File: src/rtl/dmem_copy_ctrl_pkg.sv
// dmem_copy_ctrl_pkg: shared types and defaults for the data-memory block-copy engine
package dmem_copy_ctrl_pkg;
  typedef logic [7:0] addr_t;
  typedef logic [7:0] data_t;
  typedef enum logic [1:0] {IDLE = 2'd0, RD = 2'd1, WR = 2'd2} copy_state_t;
  localparam int STARVE_LIMIT_DEF = 4;
endpackage

File: src/rtl/dmem_copy_ctrl_if.sv
// dmem_copy_ctrl_if: copy-control, CPU load/store and data-memory port bundle
interface dmem_copy_ctrl_if;
  import dmem_copy_ctrl_pkg::*;
  logic  start;
  logic  abort;
  addr_t src_addr;
  addr_t dst_addr;
  logic [7:0] length;
  logic  busy;
  logic  done;
  logic  cpu_req;
  logic  cpu_we;
  addr_t cpu_addr;
  data_t cpu_wdata;
  data_t cpu_rdata;
  logic  cpu_wait;
  addr_t mem_addr;
  logic  mem_read;
  logic  mem_write;
  data_t mem_wdata;
  data_t mem_rdata;
  modport slave (
    input  start, abort, src_addr, dst_addr, length,
    input  cpu_req, cpu_we, cpu_addr, cpu_wdata, mem_rdata,
    output busy, done, cpu_rdata, cpu_wait,
    output mem_addr, mem_read, mem_write, mem_wdata
  );
  modport master (
    output start, abort, src_addr, dst_addr, length,
    output cpu_req, cpu_we, cpu_addr, cpu_wdata, mem_rdata,
    input  busy, done, cpu_rdata, cpu_wait,
    input  mem_addr, mem_read, mem_write, mem_wdata
  );
endinterface

File: src/rtl/dmem_copy_ctrl_port_arb.sv
// dmem_port_arb: shares the data-memory port between the CPU and the copy engine with bounded starvation
module dmem_port_arb
  import dmem_copy_ctrl_pkg::*;
#(
  parameter int STARVE_LIMIT = STARVE_LIMIT_DEF
) (
  input  logic  clk,
  input  logic  rst,
  input  logic  i_eng_want,
  input  logic  i_eng_wr,
  input  addr_t i_eng_addr,
  input  data_t i_eng_wdata,
  input  logic  i_cpu_req,
  input  logic  i_cpu_we,
  input  addr_t i_cpu_addr,
  input  data_t i_cpu_wdata,
  output logic  o_eng_grant,
  output logic  o_cpu_wait,
  output addr_t o_mem_addr,
  output logic  o_mem_read,
  output logic  o_mem_write,
  output data_t o_mem_wdata
);
  logic [7:0] r_stall;
  logic       w_force;
  assign w_force     = (STARVE_LIMIT != 0) && (r_stall == 8'(STARVE_LIMIT));
  assign o_eng_grant = i_eng_want & (~i_cpu_req | w_force);
  assign o_cpu_wait  = i_cpu_req & o_eng_grant;
  // Granted engine owns the port; otherwise a CPU request passes straight through
  always_comb begin
    o_mem_addr  = o_eng_grant ? i_eng_addr : i_cpu_addr;
    o_mem_read  = o_eng_grant ? ~i_eng_wr : i_cpu_req & ~i_cpu_we;
    o_mem_write = o_eng_grant ? i_eng_wr : i_cpu_req & i_cpu_we;
    o_mem_wdata = o_eng_grant ? i_eng_wdata : i_cpu_wdata;
  end
  // Consecutive cycles the engine lost to the CPU; any grant or idle cycle restarts the count
  always_ff @(posedge clk)
    if (rst || !i_eng_want || o_eng_grant) r_stall <= '0;
    else r_stall <= r_stall + 8'd1;
endmodule

File: src/rtl/dmem_copy_ctrl.sv
// dmem_copy_ctrl: byte-by-byte block copy engine sharing the data-memory port with the CPU
module dmem_copy_ctrl
  import dmem_copy_ctrl_pkg::*;
#(
  parameter int STARVE_LIMIT = STARVE_LIMIT_DEF
) (
  input logic clk,
  input logic Reset,
  dmem_copy_ctrl_if.slave bus
);
  localparam logic [1:0] ST_IDLE = IDLE;
  localparam logic [1:0] ST_RD   = RD;
  localparam logic [1:0] ST_WR   = WR;
  logic [1:0] r_state;
  addr_t      r_src;
  addr_t      r_dst;
  logic [7:0] r_cnt;
  data_t      r_hold;
  logic       r_done;
  logic       w_busy;
  logic       w_eng_want;
  logic       w_eng_grant;
  assign w_busy         = r_state != ST_IDLE;
  // Abort and reset suppress the engine access so a pending write is never issued
  assign w_eng_want     = w_busy & ~bus.abort & ~Reset;
  assign bus.busy       = w_busy;
  assign bus.done       = r_done;
  assign bus.cpu_rdata  = bus.mem_rdata;
  dmem_port_arb #(.STARVE_LIMIT(STARVE_LIMIT)) u_arb (
    .clk         (clk),
    .rst         (Reset),
    .i_eng_want  (w_eng_want),
    .i_eng_wr    (r_state == ST_WR),
    .i_eng_addr  (r_state == ST_WR ? r_dst : r_src),
    .i_eng_wdata (r_hold),
    .i_cpu_req   (bus.cpu_req),
    .i_cpu_we    (bus.cpu_we),
    .i_cpu_addr  (bus.cpu_addr),
    .i_cpu_wdata (bus.cpu_wdata),
    .o_eng_grant (w_eng_grant),
    .o_cpu_wait  (bus.cpu_wait),
    .o_mem_addr  (bus.mem_addr),
    .o_mem_read  (bus.mem_read),
    .o_mem_write (bus.mem_write),
    .o_mem_wdata (bus.mem_wdata)
  );
  // Copy sequencer: alternate read and write per byte, advancing only on granted cycles
  always_ff @(posedge clk)
    if (Reset) begin
      r_state <= ST_IDLE;
      r_src   <= '0;
      r_dst   <= '0;
      r_cnt   <= '0;
      r_hold  <= '0;
      r_done  <= 1'b0;
    end else begin
      r_done <= 1'b0;
      if (r_state == ST_IDLE) begin
        if (bus.start && !bus.abort) begin
          if (bus.length == 8'd0) r_done <= 1'b1;
          else begin
            r_src   <= bus.src_addr;
            r_dst   <= bus.dst_addr;
            r_cnt   <= bus.length;
            r_state <= ST_RD;
          end
        end
      end else if (bus.abort) r_state <= ST_IDLE;
      else if (w_eng_grant) begin
        if (r_state == ST_RD) begin
          r_hold  <= bus.mem_rdata;
          r_src   <= r_src + 8'd1;
          r_state <= ST_WR;
        end else begin
          r_dst   <= r_dst + 8'd1;
          r_cnt   <= r_cnt - 8'd1;
          r_state <= r_cnt == 8'd1 ? ST_IDLE : ST_RD;
          r_done  <= r_cnt == 8'd1;
        end
      end
    end
endmodule

File: src/flat_wrapper.sv
// flat-port wrapper written by rule: the top's interface ports become plain ports
module dmem_copy_ctrl_flat import dmem_copy_ctrl_pkg::*;
#(
  parameter int STARVE_LIMIT = STARVE_LIMIT_DEF
)
  (clk, Reset, bus_start, bus_abort, bus_src_addr, bus_dst_addr, bus_length, bus_cpu_req, bus_cpu_we, bus_cpu_addr, bus_cpu_wdata, bus_mem_rdata, bus_busy, bus_done, bus_cpu_rdata, bus_cpu_wait, bus_mem_addr, bus_mem_read, bus_mem_write, bus_mem_wdata);
  dmem_copy_ctrl_if bus_i ();
  input logic clk;
  input logic Reset;
  input wire logic [$bits(bus_i.start)-1:0] bus_start;
  input wire logic [$bits(bus_i.abort)-1:0] bus_abort;
  input wire logic [$bits(bus_i.src_addr)-1:0] bus_src_addr;
  input wire logic [$bits(bus_i.dst_addr)-1:0] bus_dst_addr;
  input wire logic [$bits(bus_i.length)-1:0] bus_length;
  input wire logic [$bits(bus_i.cpu_req)-1:0] bus_cpu_req;
  input wire logic [$bits(bus_i.cpu_we)-1:0] bus_cpu_we;
  input wire logic [$bits(bus_i.cpu_addr)-1:0] bus_cpu_addr;
  input wire logic [$bits(bus_i.cpu_wdata)-1:0] bus_cpu_wdata;
  input wire logic [$bits(bus_i.mem_rdata)-1:0] bus_mem_rdata;
  output wire logic [$bits(bus_i.busy)-1:0] bus_busy;
  output wire logic [$bits(bus_i.done)-1:0] bus_done;
  output wire logic [$bits(bus_i.cpu_rdata)-1:0] bus_cpu_rdata;
  output wire logic [$bits(bus_i.cpu_wait)-1:0] bus_cpu_wait;
  output wire logic [$bits(bus_i.mem_addr)-1:0] bus_mem_addr;
  output wire logic [$bits(bus_i.mem_read)-1:0] bus_mem_read;
  output wire logic [$bits(bus_i.mem_write)-1:0] bus_mem_write;
  output wire logic [$bits(bus_i.mem_wdata)-1:0] bus_mem_wdata;
  assign bus_i.start = bus_start;
  assign bus_i.abort = bus_abort;
  assign bus_i.src_addr = bus_src_addr;
  assign bus_i.dst_addr = bus_dst_addr;
  assign bus_i.length = bus_length;
  assign bus_i.cpu_req = bus_cpu_req;
  assign bus_i.cpu_we = bus_cpu_we;
  assign bus_i.cpu_addr = bus_cpu_addr;
  assign bus_i.cpu_wdata = bus_cpu_wdata;
  assign bus_i.mem_rdata = bus_mem_rdata;
  assign bus_busy = bus_i.busy;
  assign bus_done = bus_i.done;
  assign bus_cpu_rdata = bus_i.cpu_rdata;
  assign bus_cpu_wait = bus_i.cpu_wait;
  assign bus_mem_addr = bus_i.mem_addr;
  assign bus_mem_read = bus_i.mem_read;
  assign bus_mem_write = bus_i.mem_write;
  assign bus_mem_wdata = bus_i.mem_wdata;
  dmem_copy_ctrl #(.STARVE_LIMIT(STARVE_LIMIT)) u_core (.clk(clk), .Reset(Reset), .bus(bus_i));
endmodule
File: config.mk
export PLATFORM = asap7
export DESIGN_NAME = dmem_copy_ctrl_flat
export DESIGN_NICKNAME = d
export VERILOG_FILES = /design/src/rtl/dmem_copy_ctrl_pkg.sv /design/src/rtl/dmem_copy_ctrl_if.sv /design/src/rtl/dmem_copy_ctrl_port_arb.sv /design/src/rtl/dmem_copy_ctrl.sv /design/src/flat_wrapper.sv
export SDC_FILE = /design/constraint.sdc
export NUM_CORES = 1
export LEC_CHECK = 0
export BUFFER_PORTS_ARGS = -buffer_cell BUFx2_ASAP7_75t_R
export CELL_PAD_IN_SITES_DETAIL_PLACEMENT = 1
export CELL_PAD_IN_SITES_GLOBAL_PLACEMENT = 2
export CORE_MARGIN = 1.5
export CORE_UTILIZATION = 30
export CORNER = BC
export CTS_CLUSTER_DIAMETER = 10
export DETAILED_ROUTE_END_ITERATION = 8
export PLACE_DENSITY = 0.79
export SYNTH_ARGS = -nofsm -noshare
export SYNTH_HDL_FRONTEND = slang
export SYNTH_SLANG_ARGS = --single-unit
File: constraint.sdc
# times in ps, capacitances in fF
create_clock -name clk -period 245 [get_ports clk]
set_clock_uncertainty 5 [all_clocks]
set_input_delay 12.25 -clock clk [delete_from_list [all_inputs] [get_ports clk]]
set_output_delay 12.25 -clock clk [all_outputs]
set_load 5 [all_outputs]
# Word level (Yosys, flattened, before mapping)
# Cells that the tools add are included.
# op_classes
addsub,4
eq_ne,8
muxes,36
bitwise_logic,13
n_reduce_logical,15
# ops
op,n
8-bit two-way mux,21
"8-bit by 1-bit adder with 8-bit output, second input constant",3
2-bit two-way mux,6
5-bit AND reduction,2
1-bit two-way mux,9
"8-bit by 1-bit == test with 1-bit output, second input constant",1
"8-bit by 3-bit == test with 1-bit output, second input constant",1
8-bit zero test,1
"8-bit by 1-bit subtractor with 8-bit output, second input constant",1
1-bit bitwise AND,6
1-bit inverter,6
2-bit nonzero test,3
"2-bit by 1-bit != test with 1-bit output, second input constant",2
"2-bit != test, second input constant",2
4-bit AND reduction,1
3-bit AND reduction,1
3-bit nonzero test,1
"2-bit by 1-bit == test with 1-bit output, second input constant",1
"2-bit == test, second input constant",1
1-bit zero test,2
2-bit zero test,1
1-bit logical OR,2
1-bit logical AND,1
1-bit bitwise OR,1
# totals
register_bits,43
input_bits,54
output_inout_bits,29
wordCells,83

# Depth between registers and ports, before layout
# Gate-level depths: netlist of the first run.
# depth
depth_word,7
mapped_depth,8
depth_no_buf,6

# Hierarchy
# A second synthesis of the first run with hierarchy kept.
# hier_totals
cells_unflattened,362
hier_area_um2,43.536
# modules_own_cells
mod,n_inst,cells_each,area_each_um2,seq_area_each_um2
dmem_copy_ctrl,1,281,33.519,10.206
dmem_port_arb,1,81,10.016,2.333

# Worst setup path after synthesis of the first run
# Ideal clock, no wire load.
# synth_timing
path_type,reg2out
startpoint,reg u_core.u_arb.r_stall[0]
endpoint,out bus_mem_addr[4]
arrival_ps,194.7
required_time_ps,227.8
path_slack_ps,33.0
path_stages_with_launch,8
path_buffers,3
path_cell_list,DFFHQNx1 -> NAND2x1 -> OR5x1 -> AO21x1 -> BUFx3 -> BUFx3 -> BUFx3 -> AO21x1
# synth_via
elab_chain_cells,4
# synth_lines
element,line,text
"start, declared",dmem_copy_ctrl_port_arb.sv:24,logic [7:0] r_stall;
"start signal, assigned",dmem_copy_ctrl_port_arb.sv:39,else r_stall <= r_stall + 8'd1;
8-bit by 3-bit == test with 1-bit output,dmem_copy_ctrl_port_arb.sv:26,assign w_force = (STARVE_LIMIT != 0) && (r_stall == 8'(STARVE_LIMIT));
1-bit bitwise OR,dmem_copy_ctrl_port_arb.sv:27,assign o_eng_grant = i_eng_want & (~i_cpu_req | w_force);
1-bit bitwise AND,dmem_copy_ctrl_port_arb.sv:27,
8-bit two-way mux,dmem_copy_ctrl_port_arb.sv:31,o_mem_addr = o_eng_grant ? i_eng_addr : i_cpu_addr;
"end, declared",flat_wrapper.sv:24,output wire logic [$bits(bus_i.mem_addr)-1:0] bus_mem_addr;
# No other way between the ends.

# Worst setup path after layout of the first run
# layout_timing
startpoint,reg u_core.u_arb.r_stall[7]
endpoint,out bus_mem_addr[3]
# Same word-level chain as after synthesis.

==> results of run 1 <==
==> registers in the layout, indices dropped and copies added (netlist names) <==
signal                cells
u_core.r_hold             8
u_core.r_state            2
u_core.r_cnt              8
u_core.bus.done           1
u_core.r_dst              8
u_core.u_arb.r_stall      8
u_core.r_src              8
==> cell usage in the layout (no fill, tap or decap), types with 2 or more instances in the layout <==
| master | instances |
|---|---|
| AND2x2 | 9 |
| AND3x1 | 16 |
| AND4x1 | 3 |
| AND5x1 | 3 |
| AO21x1 | 35 |
| AO21x2 | 2 |
| AO221x1 | 11 |
| AO22x1 | 6 |
| AO32x1 | 23 |
| AOI21x1 | 3 |
| AOI221x1 | 7 |
| BUFx2 | 105 |
| BUFx3 | 33 |
| BUFx4 | 6 |
| BUFx6f | 6 |
| DFFHQNx1 | 43 |
| INVx1 | 32 |
| NAND2x1 | 20 |
| NOR2x1 | 27 |
| NOR2x2 | 2 |
| OA211x2 | 19 |
| OA21x2 | 6 |
| OAI21x1 | 12 |
| OR2x2 | 7 |
| OR3x1 | 10 |
| OR4x1 | 2 |
| OR5x1 | 4 |
| XNOR2x2 | 3 |
| XOR2x2 | 2 |
==> area by class of cell <==
class,instances,area (µm²),share of cell area
multi-input cells,237,25.4,0.463
flip-flops and latches,43,12.5,0.229
repair buffers,147,11.9,0.217
well taps,86,2.51,0.0458
clock buffers,6,0.948,0.0173
clock inverters,1,0.0729,0.00133
inverters,33,1.46,0.0266
==> repair_timing <==
item,CTS,global route
hold buffers,38,0
gates resized for setup,26,3
endpoints found under the setup margin,19,17
cloned,3,0
pin swaps,8,3
endpoints found under the hold margin,29,0
setup buffers,12,0
==> logic make-up (layout without fill, tap and decap cells) <==
group,after synthesis,count (layout),share of synthesized area
compound gates,126,126,0.353
flops,43,43,0.301
xor+xnor,5,5,0.0193
buf+inv,64,187,0.0942
simple gates,106,106,0.232
==> routing by layer <==
layer  part of all wire  routed length [µm]  GRT usage
M4                0.060                  70     0.0138
M3                 0.48                 559      0.130
M7                    0                   0          0
M5                0.051                  60     0.0225
M2                 0.41                 482      0.146
M6                    0                   0          0
==> worst max path at each step <==
| stage | depth (start not counted) | to | slack [ps] | start |
|---|---|---|---|---|
| 6_report | 8 | bus_mem_addr[3] | -1 | u_core.u_arb.r_stall[7] |
| 4_1_cts | 8 | bus_mem_addr[3] | -3 | u_core.u_arb.r_stall[7] |
| 3_5_place_dp | 7 | bus_mem_read | 20 | u_core.u_arb.r_stall[6] |
| 3_3_place_gp | 7 | bus_mem_read | 22 | u_core.u_arb.r_stall[6] |
| 2_1_floorplan | 7 | bus_mem_addr[4] | 33 | u_core.u_arb.r_stall[0] |
| 5_1_grt | 8 | bus_mem_addr[3] | -9 | u_core.u_arb.r_stall[7] |
==> worst register-to-register path: stages (launching register included) <==
cell and delay, ps:
DFFHQNx1 48, NAND2x1 8, OR5x1 35, BUFx3 18, AOI21x1 13, BUFx6f 16
BUFx3 15, AO21x2 32, OA211x2 31
==> power breakdown <==
group / leakage [nW] / total [mW] / internal (mW) / switching, mW
combinational: 25.9 / 0.167 / 0.0862 / 0.0804
clock: 0.886 / 0.200 / 0.106 / 0.0943
sequential: 7.05 / 0.293 / 0.278 / 0.0153
total: 33.8 / 0.659 / 0.469 / 0.190
==> through the flow <==
| stage | power, mW | setup TNS (ps) |
|---|---|---|
| floorplan | 0.412 | 0 |
| detailed placement | 0.452 | 0 |
| finish | 0.659 | -7.42 |
| CTS | 0.663 | -22.5 |
| global placement | 0.452 | 0 |
| global route | 0.677 | -120 |
==> impl_metrics.yaml, run 1 <==
worst_setup_path:
  cp_num_buf_inv: 3
  worstPathRequired_ps: 228
  critPathLaunchType: "flop"
  cp_slowest_cell: "DFFHQNx1"
  reg2reg_from: "u_core.u_arb.r_stall[7]"
  cp-end-kind: "output port"
  slowest_delay_ps: 48
  cpMostUsedCell: "BUFx3"
  reg2reg_depth: 8
  timing.rr.end: "u_core.r_cnt[3]"
  critPathMaxFanout: 6
  critical_path.top_delay_family: "buffers and inverters"
  worst_ep_arrival_time_ps: 229
  r2r_slack_ps: 19
  cp_cell_sequence: "NAND2x1 > OR5x1 > BUFx3 > AOI21x1 > BUFx6f > OA211x2 > AO21x1 > BUFx3"
  critical_path_class: "reg2out"
pwr:
  ir_drop_v: 0.00426
  p_leak_nw: 33.8
  powerDensity_nw_per_um2: 12000
logic_synthesis:
  async_flop_share: 0
  syn-num-nets: 398
  syn_area_um2: 41.6
  synth_area_leaders: "DFFHQNx1, AO21x1, AO32x1"
  avgSynthCellArea_um2: 0.121
  synth_seq_area_share: 0.301
  synth_top_area_frac: 0.301
  yosys_warnings: 1
  yosysUniqueCellTypes: 32
  synth_commonest_cells: "DFFHQNx1, AO21x1, INVx1, NOR2x1, BUFx2"
  synth_ff_type: "DFFHQNx1"
  synthCells: 344
  post-synth-top-count-cell: "DFFHQNx1"
  synth_top_cell_by_area: "DFFHQNx1"
  ys_ff_latch: 43
outcome:
  status: "finished, violations left"
  violations: "setup timing"
cts:
  cts_tree: "done"
  clockRootBuffer: "BUFx4"
  path_clk_slew_ps: 21
  cts_num_sinks: 43
  cts_buffers: 5
  cts_max_level: 2
  clk_path_buf_depth: 2
  clk_latency_ps: 44
detailed_routing:
  vias_per_cell: 6.95
  route.detailed.drc: 0
  first_pass_iters: 5
  vias: 3842
  wirelength_um: 1170
  postRouteAntennaNets: 0
  drtIter0Drc: 102
  post_drt_wl_per_cell_um: 2.12
finish:
  nNetsFinal: 521
  fill_cells: 878
  post_layout_nonfiller_instances: 553
  antenna_cells: 0
  final_util: 0.403
  drive_above_1_share: 0.445
  syn_to_final_growth_pct: 31.6
  fin_area_um2: 54.8
placement:
  place.gp.congestion: 0.529
  post-place-ws_ps: 19.7
  portBuffers: 82
  placedCellCount: 493
  dp_hpwl_um: 827
  place_area_um2: 48.8
floorplan:
  dieArea_um2: 218
  pin_count: 83
  fp.dieH_um: 14.8
  num_rows: 43
  start_util: 0.306
  fp.coreArea_um2: 136
  die_width_um: 14.8
grt:
  grt_usage: 0.0645
  gr-total-overflow: 0
  grt_max_degree: 34
  grt_first_pass_wirelength_um: 1810
  grt_pass1_vias: 3738
sta:
  slew_headroom: 0.746
  worstMarginPinSlew_ps: 81.3
  finalWorstSetupSlack_ps: -1.11
  finalHoldViolations: 0
  rsz0062_at_grt: "true"
  setup-violations-final: 8
  drv_slew: 0
  fin_crit_sh: 1.00
  fmax_ghz: 4.06
  whs_ps: 1.72
  post-route-min-period_ps: 246
run:
  maxCapViolCount: 0
worst_hold_path:
  whs_endpoint: "u_core.r_cnt[3]"
  hold_class: "in2reg"
  min_from: "bus_length[3]"
  hold_path_depth: 3
(Power assumes the default switching activity.)
==> run 2: changes to the inputs <==
SETUP_SLACK_MARGIN = 2.0   (was not set)
==> run 2 against run 1 <==
Against the previous run: the run still ends with setup timing unresolved; global-route usage about the same; clock power about the same; combinational power about the same; setup slack about the same; maximum frequency about the same; cell count unchanged; critical endpoint unchanged; highest routed layer unchanged; core utilization increased by 0.054 points; routed wire length unchanged.
==> impl_metrics.yaml, run 2 (synthesis results as in run 1) <==
floorplan:
  num_rows: 43
  dieArea_um2: 218
  fp.coreArea_um2: 136
  fp.dieH_um: 14.8
  pin_count: 83
  die_width_um: 14.8
  start_util: 0.306
pwr:
  powerDensity_nw_per_um2: 12000
  ir_drop_v: 0.00426
  p_leak_nw: 33.8
sta:
  post-route-min-period_ps: 246
  rsz0062_at_grt: "true"
  slew_headroom: 0.746
  fmax_ghz: 4.06
  drv_slew: 0
  setup-violations-final: 8
  fin_setup_tns_ps: -7.41
  worstMarginPinSlew_ps: 81.3
  finalWorstSetupSlack_ps: -1.11
  fin_crit_sh: 1.00
  finalHoldViolations: 0
  whs_ps: 1.72
grt:
  grt_max_degree: 34
  grt_first_pass_wirelength_um: 1820
  grt_pass1_vias: 3737
  gr-total-overflow: 0
  grt_usage: 0.0646
finish:
  syn_to_final_growth_pct: 31.8
  layout_commonest_cell: "BUFx2"
  mostFrequentLayoutCells: "BUFx2, DFFHQNx1, AO21x1, BUFx3, INVx1"
  drive_above_1_share: 0.448
  nNetsFinal: 521
  antenna_cells: 0
  fill_cells: 876
  final_util: 0.403
  post_layout_nonfiller_instances: 553
run:
  maxCapViolCount: 0
detailed_routing:
  route.detailed.drc: 0
  post_drt_wl_per_cell_um: 2.12
  vias_per_cell: 6.95
  vias: 3843
  postRouteAntennaNets: 0
  first_pass_iters: 5
  drtIter0Drc: 102
  wirelength_um: 1170
worst_setup_path:
  worstPathRequired_ps: 228
  cp-end-kind: "output port"
  critPathMaxFanout: 6
  setup.worst_path.start: "u_core.u_arb.r_stall[7]"
  reg2reg_from: "u_core.u_arb.r_stall[7]"
  timing.rr.end: "u_core.r_cnt[3]"
  worst_ep_arrival_time_ps: 229
  r2r_slack_ps: 19
  critical_path_class: "reg2out"
  cp-endpoint: "bus_mem_addr[3]"
  critPathLaunchType: "flop"
  reg2reg_depth: 8
cts:
  clk_path_buf_depth: 2
  path_clk_slew_ps: 21
  cts_tree: "done"
  cts_buffers: 5
  clockRootBuffer: "BUFx4"
  cts_max_level: 2
  cts_num_sinks: 43
  clk_latency_ps: 44
placement:
  placedCellCount: 493
  place.gp.congestion: 0.529
  portBuffers: 82
  post-place-ws_ps: 19.7
  dp_hpwl_um: 827
worst_hold_path:
  hold_class: "in2reg"
outcome:
  violations: "setup timing"
  status: "finished, violations left"
[run 2: cell count changes in the layout (fill, tap and decap cells not counted)]
cell / change
BUFx2: -1
BUFx3: +1
NOR2x1: -1
NOR2x2: +1
[run 2: how the worst min path moves through the flow]
stage | startpoint | to | cells past startpoint
after global routing | bus_length[3] | u_core.r_cnt[3] | 3
after global placement | bus_mem_rdata[7] | u_core.r_hold[7] | 2
final | bus_length[3] | u_core.r_cnt[3] | 3
after detailed placement | bus_mem_rdata[7] | u_core.r_hold[7] | 2
after floorplan | bus_abort | u_core.r_state[1] | 2
after CTS | bus_length[3] | u_core.r_cnt[3] | 3
[run 2: area by class of cell]
type	instances	area, µm²	share of cell area
Clock buffer	6	0.948	0.0173
Inverter	33	1.46	0.0266
Sequential cell	43	12.5	0.229
Timing Repair Buffer	147	11.9	0.217
Tap cell	86	2.51	0.0457
Clock inverter	1	0.0729	0.00133
Multi-Input combinational cell	237	25.4	0.463
[run 2: power by group]
group          internal (mW)  switching [mW]  total, mW
Sequential             0.278          0.0153      0.293
Combinational         0.0863          0.0804      0.167
Clock                  0.106          0.0943      0.200
Total                  0.470           0.190      0.660
[run 2: per-layer routing]
| layer | track usage | vias to the layer above | share of wire | wire length [µm] |
|---|---|---|---|---|
| M5 | 0.0225 | 0 | 0.051 | 60 |
| M1 | - | 1506 | - | - |
| M6 | 0 | 0 | 0 | 0 |
| M7 | 0 | - | 0 | 0 |
| M2 | 0.146 | 2092 | 0.41 | 483 |
| M3 | 0.130 | 190 | 0.48 | 557 |
| M4 | 0.0138 | 55 | 0.060 | 70 |
[run 2: critical path, stage by stage (launching register included)]
cell,delay (ps)
DFFHQNx1,48
NAND2x1,8
OR5x1,35
BUFx3,18
AOI21x1,13
BUFx6f,16
OA211x2,20
AO21x1,12
BUFx3,16
[run 2: metrics by stage]
stage / cell area (µm²) / power, mW
finish: 54.9 / 0.660
global route: 54.9 / 0.677
CTS: 54.8 / 0.663
detailed placement: 48.8 / 0.452
global placement: 48.8 / 0.452
floorplan: 41.6 / 0.412
[run 2: what timing repair did]
action,in CTS,in global routing
hold endpoints to repair,29,0
gates resized for setup,29,2
pin swaps,8,3
cloned,3,0
hold buffers,38,0
setup endpoints to repair,19,18
setup buffers,12,0
